===== src/rtl/multi_ch_period_meter.sv =====
// Debounced per-channel period measurement with one-deep result slots and a
// round-robin serializer feeding a single valid/ready result stream.

module period_meter_ch #(
   parameter int CNT_W    = 32,
   parameter int FILT_LEN = 100,
   parameter int TIMEOUT  = 400000000
) (
   input  logic             clk,
   input  logic             rst,
   input  logic             en,
   input  logic             phase,
   output logic             active,
   output logic             cap,
   output logic [CNT_W-1:0] cap_period,
   output logic             cap_timeout
);

   localparam int FW = $clog2(FILT_LEN + 1);

   typedef enum logic {IDLE, MEAS} state_t;

   logic             sync_a;
   logic             sync_b;
   logic             filt;
   logic             edge_p;
   logic [FW-1:0]    fcnt;
   logic [CNT_W-1:0] cnt;
   logic [CNT_W-1:0] cnt_inc;
   logic             hit_to;
   state_t           state;
   state_t           state_nxt;

   always_ff @(posedge clk) begin
      if (rst) begin
         sync_a <= 1'b0;
         sync_b <= 1'b0;
      end else begin
         sync_a <= phase;
         sync_b <= sync_a;
      end
   end

   // The level only moves after FILT_LEN consecutive disagreeing samples.
   always_ff @(posedge clk) begin
      if (rst) begin
         filt   <= 1'b0;
         fcnt   <= '0;
         edge_p <= 1'b0;
      end else begin
         edge_p <= 1'b0;
         if (sync_b == filt) begin
            fcnt <= '0;
         end else if (fcnt == FW'(FILT_LEN - 1)) begin
            fcnt   <= '0;
            filt   <= sync_b;
            edge_p <= sync_b;
         end else begin
            fcnt <= fcnt + FW'(1);
         end
      end
   end

   assign cnt_inc = cnt + CNT_W'(1);
   assign hit_to  = (cnt_inc == CNT_W'(TIMEOUT));

   always_ff @(posedge clk) begin
      if (rst) begin
         state <= IDLE;
      end else begin
         state <= state_nxt;
      end
   end

   always_comb begin
      state_nxt = state;
      if (!en) begin
         state_nxt = IDLE;
      end else begin
         case (state)
            IDLE:    if (edge_p) state_nxt = MEAS;
            MEAS:    if (!edge_p && hit_to) state_nxt = IDLE;
            default: state_nxt = IDLE;
         endcase
      end
   end

   always_comb begin
      active      = (state == MEAS);
      cap         = en && (state == MEAS) && (edge_p || hit_to);
      cap_period  = edge_p ? cnt_inc : '0;
      cap_timeout = !edge_p;
   end

   // Counter restarts on every edge, on timeout, and whenever measurement is idle.
   always_ff @(posedge clk) begin
      if (rst) begin
         cnt <= '0;
      end else if (!en || state == IDLE || edge_p || hit_to) begin
         cnt <= '0;
      end else begin
         cnt <= cnt_inc;
      end
   end

endmodule

module multi_ch_period_meter #(
   parameter int  NUM_CH   = 8,
   parameter int  CNT_W    = 32,
   parameter int  FILT_LEN = 100,
   parameter int  TIMEOUT  = 400000000,
   localparam int CH_W     = (NUM_CH > 1) ? $clog2(NUM_CH) : 1
) (
   input  logic              clk,
   input  logic              rst,
   input  logic              en,
   input  logic [NUM_CH-1:0] phase_in,
   output logic [NUM_CH-1:0] ch_active,
   output logic              out_valid,
   input  logic              out_ready,
   output logic [CH_W-1:0]   out_ch,
   output logic [CNT_W-1:0]  out_period,
   output logic              out_timeout,
   output logic              out_overrun
);

   logic [NUM_CH-1:0] cap;
   logic [NUM_CH-1:0] cap_timeout;
   logic [CNT_W-1:0]  cap_period [NUM_CH];

   logic [NUM_CH-1:0] pend;
   logic [NUM_CH-1:0] s_timeout;
   logic [NUM_CH-1:0] s_overrun;
   logic [CNT_W-1:0]  s_period [NUM_CH];
   logic [NUM_CH-1:0] drain;

   logic [CH_W-1:0]   rr;
   logic [CH_W-1:0]   grant;
   logic [CH_W-1:0]   idx;
   logic              found;
   logic              load;

   for (genvar g = 0; g < NUM_CH; g++) begin : g_ch
      period_meter_ch #(
         .CNT_W    (CNT_W),
         .FILT_LEN (FILT_LEN),
         .TIMEOUT  (TIMEOUT)
      ) u_ch (
         .clk         (clk),
         .rst         (rst),
         .en          (en),
         .phase       (phase_in[g]),
         .active      (ch_active[g]),
         .cap         (cap[g]),
         .cap_period  (cap_period[g]),
         .cap_timeout (cap_timeout[g])
      );
   end

   // Search starts just past the last granted channel so service rotates.
   always_comb begin
      found = 1'b0;
      grant = '0;
      idx   = '0;
      for (int k = 1; k <= NUM_CH; k++) begin
         idx = CH_W'((int'(rr) + k) % NUM_CH);
         if (!found && pend[idx]) begin
            found = 1'b1;
            grant = idx;
         end
      end
   end

   assign load = !out_valid || out_ready;

   always_comb begin
      drain = '0;
      for (int i = 0; i < NUM_CH; i++) begin
         drain[i] = load && found && (grant == CH_W'(i));
      end
   end

   // A fresh capture wins over a same-cycle drain; overrun only when an unsent result is lost.
   always_ff @(posedge clk) begin
      if (rst) begin
         pend      <= '0;
         s_timeout <= '0;
         s_overrun <= '0;
         for (int i = 0; i < NUM_CH; i++) begin
            s_period[i] <= '0;
         end
      end else begin
         for (int i = 0; i < NUM_CH; i++) begin
            if (cap[i]) begin
               pend[i]      <= 1'b1;
               s_period[i]  <= cap_period[i];
               s_timeout[i] <= cap_timeout[i];
               s_overrun[i] <= pend[i] && !drain[i];
            end else if (drain[i]) begin
               pend[i]      <= 1'b0;
               s_overrun[i] <= 1'b0;
            end
         end
      end
   end

   always_ff @(posedge clk) begin
      if (rst) begin
         out_valid   <= 1'b0;
         out_ch      <= '0;
         out_period  <= '0;
         out_timeout <= 1'b0;
         out_overrun <= 1'b0;
         rr          <= '0;
      end else if (load) begin
         out_valid <= found;
         if (found) begin
            out_ch      <= grant;
            out_period  <= s_period[grant];
            out_timeout <= s_timeout[grant];
            out_overrun <= s_overrun[grant];
            rr          <= grant;
         end
      end
   end

endmodule


===== config.mk =====
export PLATFORM = asap7
export DESIGN_NAME = multi_ch_period_meter
export DESIGN_NICKNAME = d
export VERILOG_FILES = /design/src/rtl/multi_ch_period_meter.sv
export SDC_FILE = /design/constraint.sdc
export NUM_CORES = 1
export LEC_CHECK = 0
export BUFFER_PORTS_ARGS = -buffer_cell BUFx2_ASAP7_75t_R
export CORE_MARGIN = 1.2
export CORE_UTILIZATION = 55
export CORNER = BC
export DETAILED_ROUTE_END_ITERATION = 7
export GPL_TIMING_DRIVEN = 0
export PLACE_DENSITY = 0.76
export REMOVE_ABC_BUFFERS = 1
export SYNTH_ARGS = -nofsm -noshare
export SYNTH_HDL_FRONTEND = slang
export SYNTH_SLANG_ARGS = --single-unit

===== constraint.sdc =====
# times in ps, capacitances in fF
create_clock -name clk -period 420 [get_ports clk]
set_input_delay 84 -clock clk [delete_from_list [all_inputs] [get_ports clk]]
set_output_delay 84 -clock clk [all_outputs]
set_load 0.5 [all_outputs]

==> results of run 1 <==
[cell usage in the layout, fill, tap and decap left out, types with 33 or more instances in the layout]
| master | count |
|---|---|
| OR3x1 | 168 |
| XNOR2x2 | 137 |
| INVx1 | 290 |
| OR4x1 | 65 |
| BUFx16f | 41 |
| AND2x2 | 106 |
| XOR2x2 | 73 |
| AO221x1 | 70 |
| OR5x1 | 33 |
| DFFHQNx1 | 660 |
| OAI21x1 | 123 |
| NOR2x1 | 209 |
| BUFx6f | 36 |
| BUFx2 | 62 |
| AO21x1 | 41 |
| BUFx3 | 77 |
| AND4x1 | 61 |
| OAI22x1 | 168 |
| AO32x1 | 86 |
| AND3x1 | 187 |
| OA21x2 | 49 |
| OR2x2 | 78 |
| OA211x2 | 57 |
| AOI211x1 | 63 |
| NAND2x1 | 93 |
[worst max-delay path by stage]
stage / end / from / cells after the start / slack, ps
6_report: out_period[26] / rr[1] / 14 / 1
5_1_grt: g_ch[1].u_ch.cnt[4] / g_ch[1].u_ch.cnt[0] / 11 / -2
4_1_cts: g_ch[5].u_ch.cnt[13] / g_ch[5].u_ch.cnt[0] / 10 / -2
3_5_place_dp: out_period[10] / rr[1] / 10 / -207
3_3_place_gp: g_ch[1].u_ch.cnt[4] / rst / 5 / -677
2_1_floorplan: out_overrun / rr[1] / 10 / -333
[stage by stage]
stage	util [%]	setup slack (ps)	TNS, ps	std cells
3_5_place_dp	55.6	-207	-26710	3297
5_1_grt	59.9	-1.92	-7.76	3500
2_1_floorplan	-	-333	-56102	2959
3_3_place_gp	55.0	-677	-319516	3279
6_report	59.9	1.19	0	3500
4_1_cts	58.9	-2.05	-2.19	3437
[routing by layer]
metal / routed length (um) / vias up / global-route usage, %
M1: - / 11300 / -
M2: 3620 / 17000 / 29.0
M3: 5110 / 2329 / 25.1
M4: 1530 / 178 / 4.05
M5: 205 / 6 / 1.77
M6: 16 / 0 / 0
M7: 0 / - / 0
[power breakdown]
group          internal (uW)  leakage [uW]  switching [uW]
Sequential              2500         0.111            44.7
Combinational           2030         0.175            2460
Clock                   1030        0.0156             859
[state kept, by name, indices dropped and copies added, names as in the netlist, 3 cells and up]
register,count
g_ch.u_ch.cnt,256
s_period,256
g_ch.u_ch.fcnt,56
out_period,32
g_ch.u_ch.active,8
g_ch.u_ch.edge_p,8
g_ch.u_ch.filt,8
g_ch.u_ch.sync_a,8
g_ch.u_ch.sync_b,8
pend,8
s_overrun,8
s_timeout,8
rr,3
[critical path, cell delays in order (launching register included)]
cell	delay, ps
DFFHQNx3	57
BUFx6f	18
NAND2x1	7
OA211x2	34
OR3x2	26
BUFx3	15
AOI22x1	18
BUFx3	20
AO31x2	18
NOR3x1	42
BUFx12	42
OR3x1	27
OAI21x1	10
AO221x1	29
AO221x1	23
[layout make-up]
class                      count  area, um^2  area share, %
clock buffer                  54        15.2           3.13
tap                          263        7.67           1.58
multi-input combinational   2018         232           47.7
clock inverter                 8       0.642          0.132
sequential                   670         196           40.3
inverter                     296        13.1           2.69
timing repair buffer         191        21.5           4.43
[timing repair]
action                                  4_1_cts  5_1_grt
endpoints found under the setup margin      435      373
setup buffers                                55       54
cloned                                       24        9
resized for setup                            58       41
pin swaps                                    27       38
[logic make-up (layout without fill, tap and decap cells)]
| logic type | count (synthesis) | after routing | share of synthesized area (%) |
|---|---|---|---|
| AND/OR/NAND/NOR | 1095 | 1111 | 22.5 |
| AO/OA/AOI/OAI | 688 | 697 | 20.0 |
| flip-flops | 670 | 670 | 43.4 |
| buffers and inverters | 503 | 549 | 6.60 |
| XOR/XNOR | 210 | 210 | 7.48 |
==> flow_metrics.py, run 1 <==
metrics = {
    "run_status": {
        "outcome": "finished clean",
    },
    "timing": {
        "post-route-period-util_pct": 99.7,
        "setup_viol": 0,
        "final_max_slew_viol_count": 0,
        "report.final.hold_viol_count": 0,
        "worstMarginPinSlew_ps": 223,
        "hold_slack_ps": 21.0,
        "min_period_ps": 419,
        "max_freq_mhz": 2390,
        "relSlewSlack_pct": 30.2,
        "fin_skew_ps": 9.58,
        "rsz0062_at_grt": "yes",
    },
    "placement": {
        "port_buffers": 57,
        "hpwl_um": 6890,
        "dpl_cell_area_um2": 450,
        "gp_congestion": 0.600,
    },
    "clock_network": {
        "postCtsHoldBufs": 0,
        "cts_tree": "built",
        "insertion_delay_ps": 75,
        "clock-sinks": 670,
        "cts_max_path_buffers": 3,
        "cts.reportedPaths.clkPinSlew_ps": 16,
        "cts_buffers": 35,
        "cts_root_buffer": "BUFx8",
        "htree_levels": 2,
    },
    "synth": {
        "yosysMostFrequentCell": "DFFHQNx1",
        "avgSynthCellArea_um2": 0.142,
        "synth_seq_cells": 670,
        "synthArstFlopShare_pct": 0,
        "synthFlopType": "DFFHQNx1",
        "synth_area_um2": 450,
        "synthCells": 3166,
        "synth_top_area_share_pct": 43.4,
        "seq_area_frac_synth_pct": 43.4,
        "synth_common_cells": "670 x DFFHQNx1, 295 x INVx1, 211 x NOR2x1",
        "synth_warnings": 1,
        "synth_top_area_cell": "DFFHQNx1",
        "synth_area_leaders": "DFFHQNx1 43%, OAI22x1 5.4%, XNOR2x2 4.9%, NOR2x1 4.1%, AND3x1 3.7%",
        "ys_types": 46,
    },
    "setup_path": {
        "worst_ep_required_time_ps": 480,
        "r2r_slack_ps": 1,
        "worstPathMaxFanout": 19,
        "r2r_cells": 14,
        "cp-start-kind": "flop",
        "cp-end-kind": "flop",
        "crit_arrival_ps": 479,
        "r2r_start": "rr[1]",
        "crit_type": "reg2reg",
        "r2r_end": "out_period[26]",
    },
    "routing": {
        "drc": 0,
        "vias": 30800,
        "finalWirelength_um": 10500,
        "routed_via_density": 8.80,
        "ant_nets": 0,
        "drt-initial-drc-count": 1033,
        "drtPass1Iterations": 5,
        "routedWlPerCell_um": 2.99,
    },
    "floorplan": {
        "dieWidth_um": 31.0,
        "core_area_um2": 810,
        "die_h_um": 31.0,
        "row_count": 105,
        "start_util_pct": 55.6,
        "die-area_um2": 962,
        "ios": 58,
    },
    "worst_hold_path": {
        "holdPathStages": 2,
        "hp-class": "in2reg",
        "hp-start": "phase_in[3]",
        "min_to": "g_ch[3].u_ch.sync_a",
    },
    "pwr": {
        "ir_drop_mv": 10.8,
        "p_total_uw": 8920,
        "p_leak_uw": 0.302,
        "p_per_area_mw_per_mm2": 18400,
    },
    "final_layout": {
        "layout-drive-gt1-share_pct": 27.1,
        "nNetsFinal": 3224,
        "area_growth_pct": 7.69,
        "design_area_um2": 485,
        "n_fill_cell": 3728,
        "diodes": 0,
    },
    "global_route": {
        "track_usage_pct": 12.3,
        "grt_max_degree": 79,
        "grt_overflow": 0,
        "grt_pass1_vias": 26900,
        "grt_pass1_wl_um": 15300,
    },
    "run": {
        "max-cap-violations": 0,
    },
}
Power figures use the tool's default switching activity.
==> run 2, diff against run 1 <==
--- a/config.mk
+++ b/config.mk
@@ -11,8 +11,9 @@
 export CORNER = BC
 export DETAILED_ROUTE_END_ITERATION = 7
 export GPL_TIMING_DRIVEN = 0
-export PLACE_DENSITY = 0.76
+export PLACE_DENSITY_LB_ADDON = 0.25
 export REMOVE_ABC_BUFFERS = 1
+export SLEW_MARGIN = 15
 export SYNTH_ARGS = -nofsm -noshare
 export SYNTH_HDL_FRONTEND = slang
 export SYNTH_SLANG_ARGS = --single-unit
==> run 2 against run 1 <==
Effect of this change: the run now ends with negative setup slack unresolved; clock skew down 0.090 ps; sequential power about the same; largest power group unchanged; routed wire length down 0.66%; combinational power down 7.6%; utilization down 0.52 points; power down 4.8%; worst hold slack worse by 0.34 ps.
==> flow_metrics.py, run 2 (synthesized netlist as in run 1, its figures left out) <==
metrics = {
    "setup_path": {
        "worst_ep_required_time_ps": 480,
        "worstPathMaxFanout": 22,
        "path_cells": "BUFx3, BUFx6f, NAND2x1, OA211x2, OR3x2, BUFx3, NAND2x2, AO31x2, OA31x2, AO221x2, BUFx16f, AND2x2, AO221x1, AO221x1",
        "cp-end-kind": "flop",
        "cp-start-kind": "flop",
        "crit_type": "reg2reg",
        "crit_arrival_ps": 483,
        "slowest_delay_ps": 48,
        "crit_slowest_cell": "DFFHQNx3",
    },
    "run_status": {
        "outcome": "finished with violations",
        "violations": "negative setup slack",
    },
    "global_route": {
        "grt_pass1_vias": 26200,
        "grt_overflow": 0,
        "track_usage_pct": 12.3,
        "grt_max_degree": 64,
        "grt_pass1_wl_um": 15100,
    },
    "placement": {
        "post-place-ws_ps": -193,
        "port_buffers": 57,
        "dp_cells": 3299,
        "hpwl_um": 7100,
        "gp_congestion": 0.605,
    },
    "floorplan": {
        "die_h_um": 31.0,
        "ios": 58,
        "die-area_um2": 962,
        "dieWidth_um": 31.0,
        "start_util_pct": 55.6,
        "core_area_um2": 810,
        "row_count": 105,
    },
    "timing": {
        "worst_slack_ps": -2.44,
        "worstMarginPinSlew_ps": 220,
        "max_freq_mhz": 2370,
        "report.final.hold_viol_count": 0,
        "final_max_slew_viol_count": 0,
        "post-route-period-util_pct": 101,
        "relSlewSlack_pct": 31.3,
        "fin_skew_ps": 9.49,
        "setup_viol": 1,
        "min_period_ps": 422,
        "fin_setup_tns_ps": -2.44,
        "hold_slack_ps": 20.7,
    },
    "clock_network": {
        "insertion_delay_ps": 75,
        "clock-sinks": 670,
        "postCtsHoldBufs": 0,
        "cts_tree": "built",
        "htree_levels": 2,
        "cts.reportedPaths.clkPinSlew_ps": 14,
        "cts_buffers": 36,
        "cts_root_buffer": "BUFx8",
        "cts_max_path_buffers": 3,
    },
    "pwr": {
        "combPwrFrac_pct": 48.8,
        "p_per_area_mw_per_mm2": 17700,
        "p_leak_uw": 0.297,
        "netSwitchingPower_uw": 3320,
        "ir_drop_mv": 8.78,
        "switching_share_pct": 39.0,
        "power.share.sequential_pct": 30.0,
        "clock_power_share_pct": 21.2,
        "internal-power_uw": 5180,
        "p_total_uw": 8490,
    },
    "routing": {
        "routedWlPerCell_um": 3.00,
        "ant_nets": 0,
        "wl_m2_um": 3850,
        "routed-wl-m3_um": 4970,
        "vias": 30500,
        "routed_via_density": 8.77,
        "drc": 0,
        "drt-initial-drc-count": 906,
        "drtPass1Iterations": 5,
        "m4_length_um": 1330,
        "finalWirelength_um": 10400,
    },
    "final_layout": {
        "final_common_cell": "DFFHQNx1",
        "diodes": 0,
        "final_cell_mix": "662 x DFFHQNx1, 291 x INVx1, 209 x NOR2x1",
        "top_regs": "g_ch.u_ch.cnt x256, s_period x256, g_ch.u_ch.fcnt x56",
        "nNetsFinal": 3199,
        "area_growth_pct": 6.75,
        "fin_cells": 3474,
        "layout-drive-gt1-share_pct": 26.3,
    },
    "worst_hold_path": {
        "hp-class": "in2reg",
    },
    "run": {
        "max-cap-violations": 0,
    },
}
-- run 2: changes by cell type in the layout (fill, tap and decap cells not counted), sizes merged --
cell	previous run	this run
CKINVDC	0	2
AO211	7	8
AND2	111	108
NAND2	112	111
OR3	185	186
INV	304	306
AND3	197	194
BUF	245	220
-- run 2: path summary, 6_finish.rpt --
kind / startpoint / to / slack [ps] / cells past startpoint
min reg2reg: g_ch[6].u_ch.sync_a / g_ch[6].u_ch.sync_b / 30 / 1
max: rr[1] / out_period[26] / -2 / 14
max reg2reg: rr[1] / out_period[26] / -2 / 14
min: phase_in[6] / g_ch[6].u_ch.sync_a / 21 / 2
-- run 2: critical path, delay by kind of cell, from the launching register on --
kind / cells / cell delay, ps
compound gates: 6 / 173
flops: 1 / 48
simple gates: 4 / 93
buf+inv: 4 / 65
-- run 2: layout make-up --
type / instances / area [um^2]
Clock buffer: 50 / 13.5
Clock inverter: 12 / 1.63
Fill cell: 3848 / 329
Inverter: 296 / 13.1
Multi-Input combinational cell: 2013 / 230
Sequential cell: 670 / 196
Tap cell: 263 / 7.67
Timing Repair Buffer: 170 / 19.1
-- run 2: stage by stage --
stage / util, % / instance area [um^2]
2_1_floorplan: - / 434
6_report: 59.4 / 481
3_3_place_gp: 55.0 / 446
3_5_place_dp: 55.7 / 451
5_1_grt: 59.4 / 481
4_1_cts: 58.7 / 475
-- run 2: timing repair --
action,4_1_cts,5_1_grt
pin swaps,27,24
endpoints found under the setup margin,424,252
endpoints found under the hold margin,0,0
setup buffers,51,35
resized for setup,56,22
cloned,15,8
-- run 2: power groups by stage --
stage	Combinational (uW)	Sequential [uW]	Clock [uW]
final	4150	2550	1800
after global routing	4220	2540	1870
after CTS	3850	2550	1800
after detailed placement	3400	2640	0
after global placement	2580	2620	0
after floorplan	2380	2610	0
-- run 2: layer usage --
layer | GRT usage (%) | up-vias
M1 | - | 11200
M2 | 30.5 | 17000
M3 | 24.2 | 2086
M4 | 2.89 | 176
M5 | 2.22 | 2
M6 | 0 | 0
M7 | 0 | -
==> run 3, diff against run 2 <==
--- a/config.mk
+++ b/config.mk
@@ -5,6 +5,7 @@
 export SDC_FILE = /design/constraint.sdc
 export NUM_CORES = 1
 export LEC_CHECK = 0
+export ABC_AREA = 1
 export BUFFER_PORTS_ARGS = -buffer_cell BUFx2_ASAP7_75t_R
 export CORE_MARGIN = 1.2
 export CORE_UTILIZATION = 55
==> run 3 against run 2 <==
Effect of this change: the flow still finishes with violations (negative setup slack); count of clock-buffer cells in the layout increased by 2; utilization down 0.14 points; largest power group unchanged; worst hold slack improved by 1.2 ps; maximum frequency is 0.10% higher.
==> flow_metrics.py, run 3 <==
metrics = {
    "final_layout": {
        "diodes": 0,
        "nNetsFinal": 4130,
        "layout-drive-gt1-share_pct": 22.7,
        "fin_util_pct": 59.2,
        "area_growth_pct": 6.70,
        "final_cell_mix": "668 x DFFHQNx1, 530 x INVx1, 412 x NAND2x1",
        "final_common_cell": "DFFHQNx1",
        "top_regs": "g_ch.u_ch.cnt x256, s_period x256, g_ch.u_ch.fcnt x56",
    },
    "timing": {
        "setup_viol": 3,
        "max_freq_mhz": 2370,
        "worst_slack_ps": -2.00,
        "final_max_slew_viol_count": 0,
        "fin_skew_ps": 9.49,
        "report.final.hold_viol_count": 0,
        "worstMarginPinSlew_ps": 270,
        "relSlewSlack_pct": 15.7,
        "min_period_ps": 422,
        "post-route-period-util_pct": 100,
    },
    "run": {
        "max-cap-violations": 0,
    },
    "setup_path": {
        "cp-start-kind": "flop",
        "worstPathMaxFanout": 30,
        "crit_arrival_ps": 476,
        "worst_ep_required_time_ps": 474,
        "crit_slowest_cell": "DFFHQNx2",
        "slowest_delay_ps": 58,
        "crit_type": "reg2reg",
        "cp_top_family": "simple AND/OR/NAND/NOR gates",
        "path_buf_inv": 5,
        "cp-end-kind": "flop",
        "path_cells": "BUFx6f, XNOR2x2, OAI21x1, NAND2x1, INVx1, NAND2x1, OA21x2, INVx2, NAND3x2, NOR2x2, NAND2x2, NAND2x2, BUFx6f, BUFx12f, AOI21x1, OAI21x1, NAND2x1, AOI21x1, AOI21x1",
    },
    "clock_network": {
        "clock-sinks": 670,
        "cts_max_path_buffers": 3,
        "cts.reportedPaths.clkPinSlew_ps": 21,
        "cts_root_buffer": "BUFx8",
        "postCtsHoldBufs": 0,
        "insertion_delay_ps": 75,
        "cts_buffers": 35,
        "cts_tree": "built",
        "htree_levels": 2,
    },
    "placement": {
        "hpwl_um": 7470,
        "gp_congestion": 0.563,
        "port_buffers": 57,
        "post-place-ws_ps": -128,
    },
    "routing": {
        "drtPass1Iterations": 4,
        "drc": 0,
        "finalWirelength_um": 10200,
        "routedWlPerCell_um": 2.31,
        "ant_nets": 0,
        "routed_via_density": 7.32,
        "drt-initial-drc-count": 460,
        "vias": 32400,
    },
    "synth": {
        "synth_warnings": 1,
        "synthArstFlopShare_pct": 0,
        "synth_common_cells": "670 x DFFHQNx1, 532 x INVx1, 422 x NAND2x1",
        "synthFlopType": "DFFHQNx1",
        "yosysMostFrequentCell": "DFFHQNx1",
        "synth_area_leaders": "DFFHQNx1 38%, OAI21x1 7.4%, NAND2x1 7.1%, NOR2x1 6.6%, AND2x2 6.0%",
        "synth_area_um2": 519,
        "avgSynthCellArea_um2": 0.127,
        "synthCells": 4079,
        "synth_top_area_cell": "DFFHQNx1",
        "seq_area_frac_synth_pct": 37.7,
        "synth_seq_cells": 670,
        "ys_types": 37,
        "synth_top_area_share_pct": 37.7,
    },
    "run_status": {
        "outcome": "finished with violations",
        "violations": "negative setup slack",
    },
    "pwr": {
        "p_total_uw": 7120,
        "p_leak_uw": 0.356,
        "p_per_area_mw_per_mm2": 12900,
        "ir_drop_mv": 9.04,
    },
    "floorplan": {
        "row_count": 113,
        "core_area_um2": 934,
        "die_h_um": 33.1,
        "dieWidth_um": 33.1,
        "start_util_pct": 55.5,
        "ios": 58,
        "die-area_mm2": 0.00110,
    },
    "global_route": {
        "track_usage_pct": 10.7,
        "grt_overflow": 0,
        "grt_pass1_wl_um": 15400,
        "grt_pass1_vias": 29100,
        "grt_max_degree": 65,
    },
    "worst_hold_path": {
        "hp-class": "in2reg",
    },
}
-- run 3: changes by cell type in the layout (fill, tap and decap cells not counted), sizes merged, moves of 180 or more --
cell / delta
AOI21: +244
INV: +244
NAND2: +320
OAI21: +205
NOR2: +180
AND2: +249
-- run 3: layout make-up --
class / count / area, um^2
repair buffers: 173 / 24.2
multi-input cells: 2697 / 287
fillers: 4836 / 381
clock buffers: 52 / 13.7
clock inverters: 9 / 0.802
inverters: 541 / 24.0
well taps: 283 / 8.25
flip-flops and latches: 670 / 195
-- run 3: worst paths after layout --
check	from	end	slack, ps	cells after the start
setup / recovery	rr[0]	out_period[27]	-2	19
hold / removal	phase_in[0]	g_ch[0].u_ch.sync_a	22	2
setup reg to reg	rr[0]	out_period[27]	-2	19
hold reg to reg	g_ch[1].u_ch.sync_a	g_ch[1].u_ch.sync_b	29	1
-- run 3: per-layer routing --
metal / part of all wire (%) / GRT usage, % / routed length, um / vias to the layer above
M3: 51 / 22.9 / 5250 / 1192
M4: 6.6 / 1.40 / 678 / 124
M1: - / - / - / 13100
M7: 0 / 0 / 0 / -
M2: 40 / 25.8 / 4110 / 18000
M5: 1.7 / 1.39 / 177 / 0
M6: 0 / 0 / 0 / 0
-- run 3: worst register-to-register path, stage by stage (launching register included) --
cell	delay (ps)
DFFHQNx2	58
BUFx6f	22
XNOR2x2	31
OAI21x1	17
NAND2x1	16
INVx1	10
NAND2x1	8
OA21x2	23
INVx2	11
NAND3x2	20
NOR2x2	14
NAND2x2	15
NAND2x2	12
BUFx6f	21
BUFx12f	66
AOI21x1	16
OAI21x1	10
NAND2x1	13
AOI21x1	9
AOI21x1	10
-- run 3: through the flow --
| stage | cells | cell area (um^2) | hold WS, ps | TNS (ps) |
|---|---|---|---|---|
| 6_report | 4425 | 553 | 21.9 | -3.51 |
| 5_1_grt | 4425 | 553 | 16.0 | -73.4 |
| 4_1_cts | 4362 | 545 | 14.5 | 0 |
| 3_5_place_dp | 4277 | 527 | 33.1 | -7409 |
| 3_3_place_gp | 4243 | 516 | 33.1 | -138766 |
| 2_1_floorplan | 3903 | 504 | 32.4 | -41575 |
-- run 3: kinds of logic after synthesis --
kind of cell    Yosys count  share of synthesized area [%]
simple gates           1674                           30.9
compound gates          843                           18.5
buf+inv                 717                           7.48
flops                   670                           37.7
xor+xnor                175                           5.41
-- run 3: where the power goes --
group	switching, uW	internal (uW)	total [uW]
Sequential	11.1	2420	2430
Combinational	1890	1030	2910
Clock	861	919	1780
-- run 3: timing repair --
item                                   in CTS  in global routing
setup endpoints to repair                 212                221
endpoints found under the hold margin       0                  0
gates cloned                                3                 14
gates resized for setup                    12                 45
setup buffers                              21                 49
pin swaps                                   8                 43
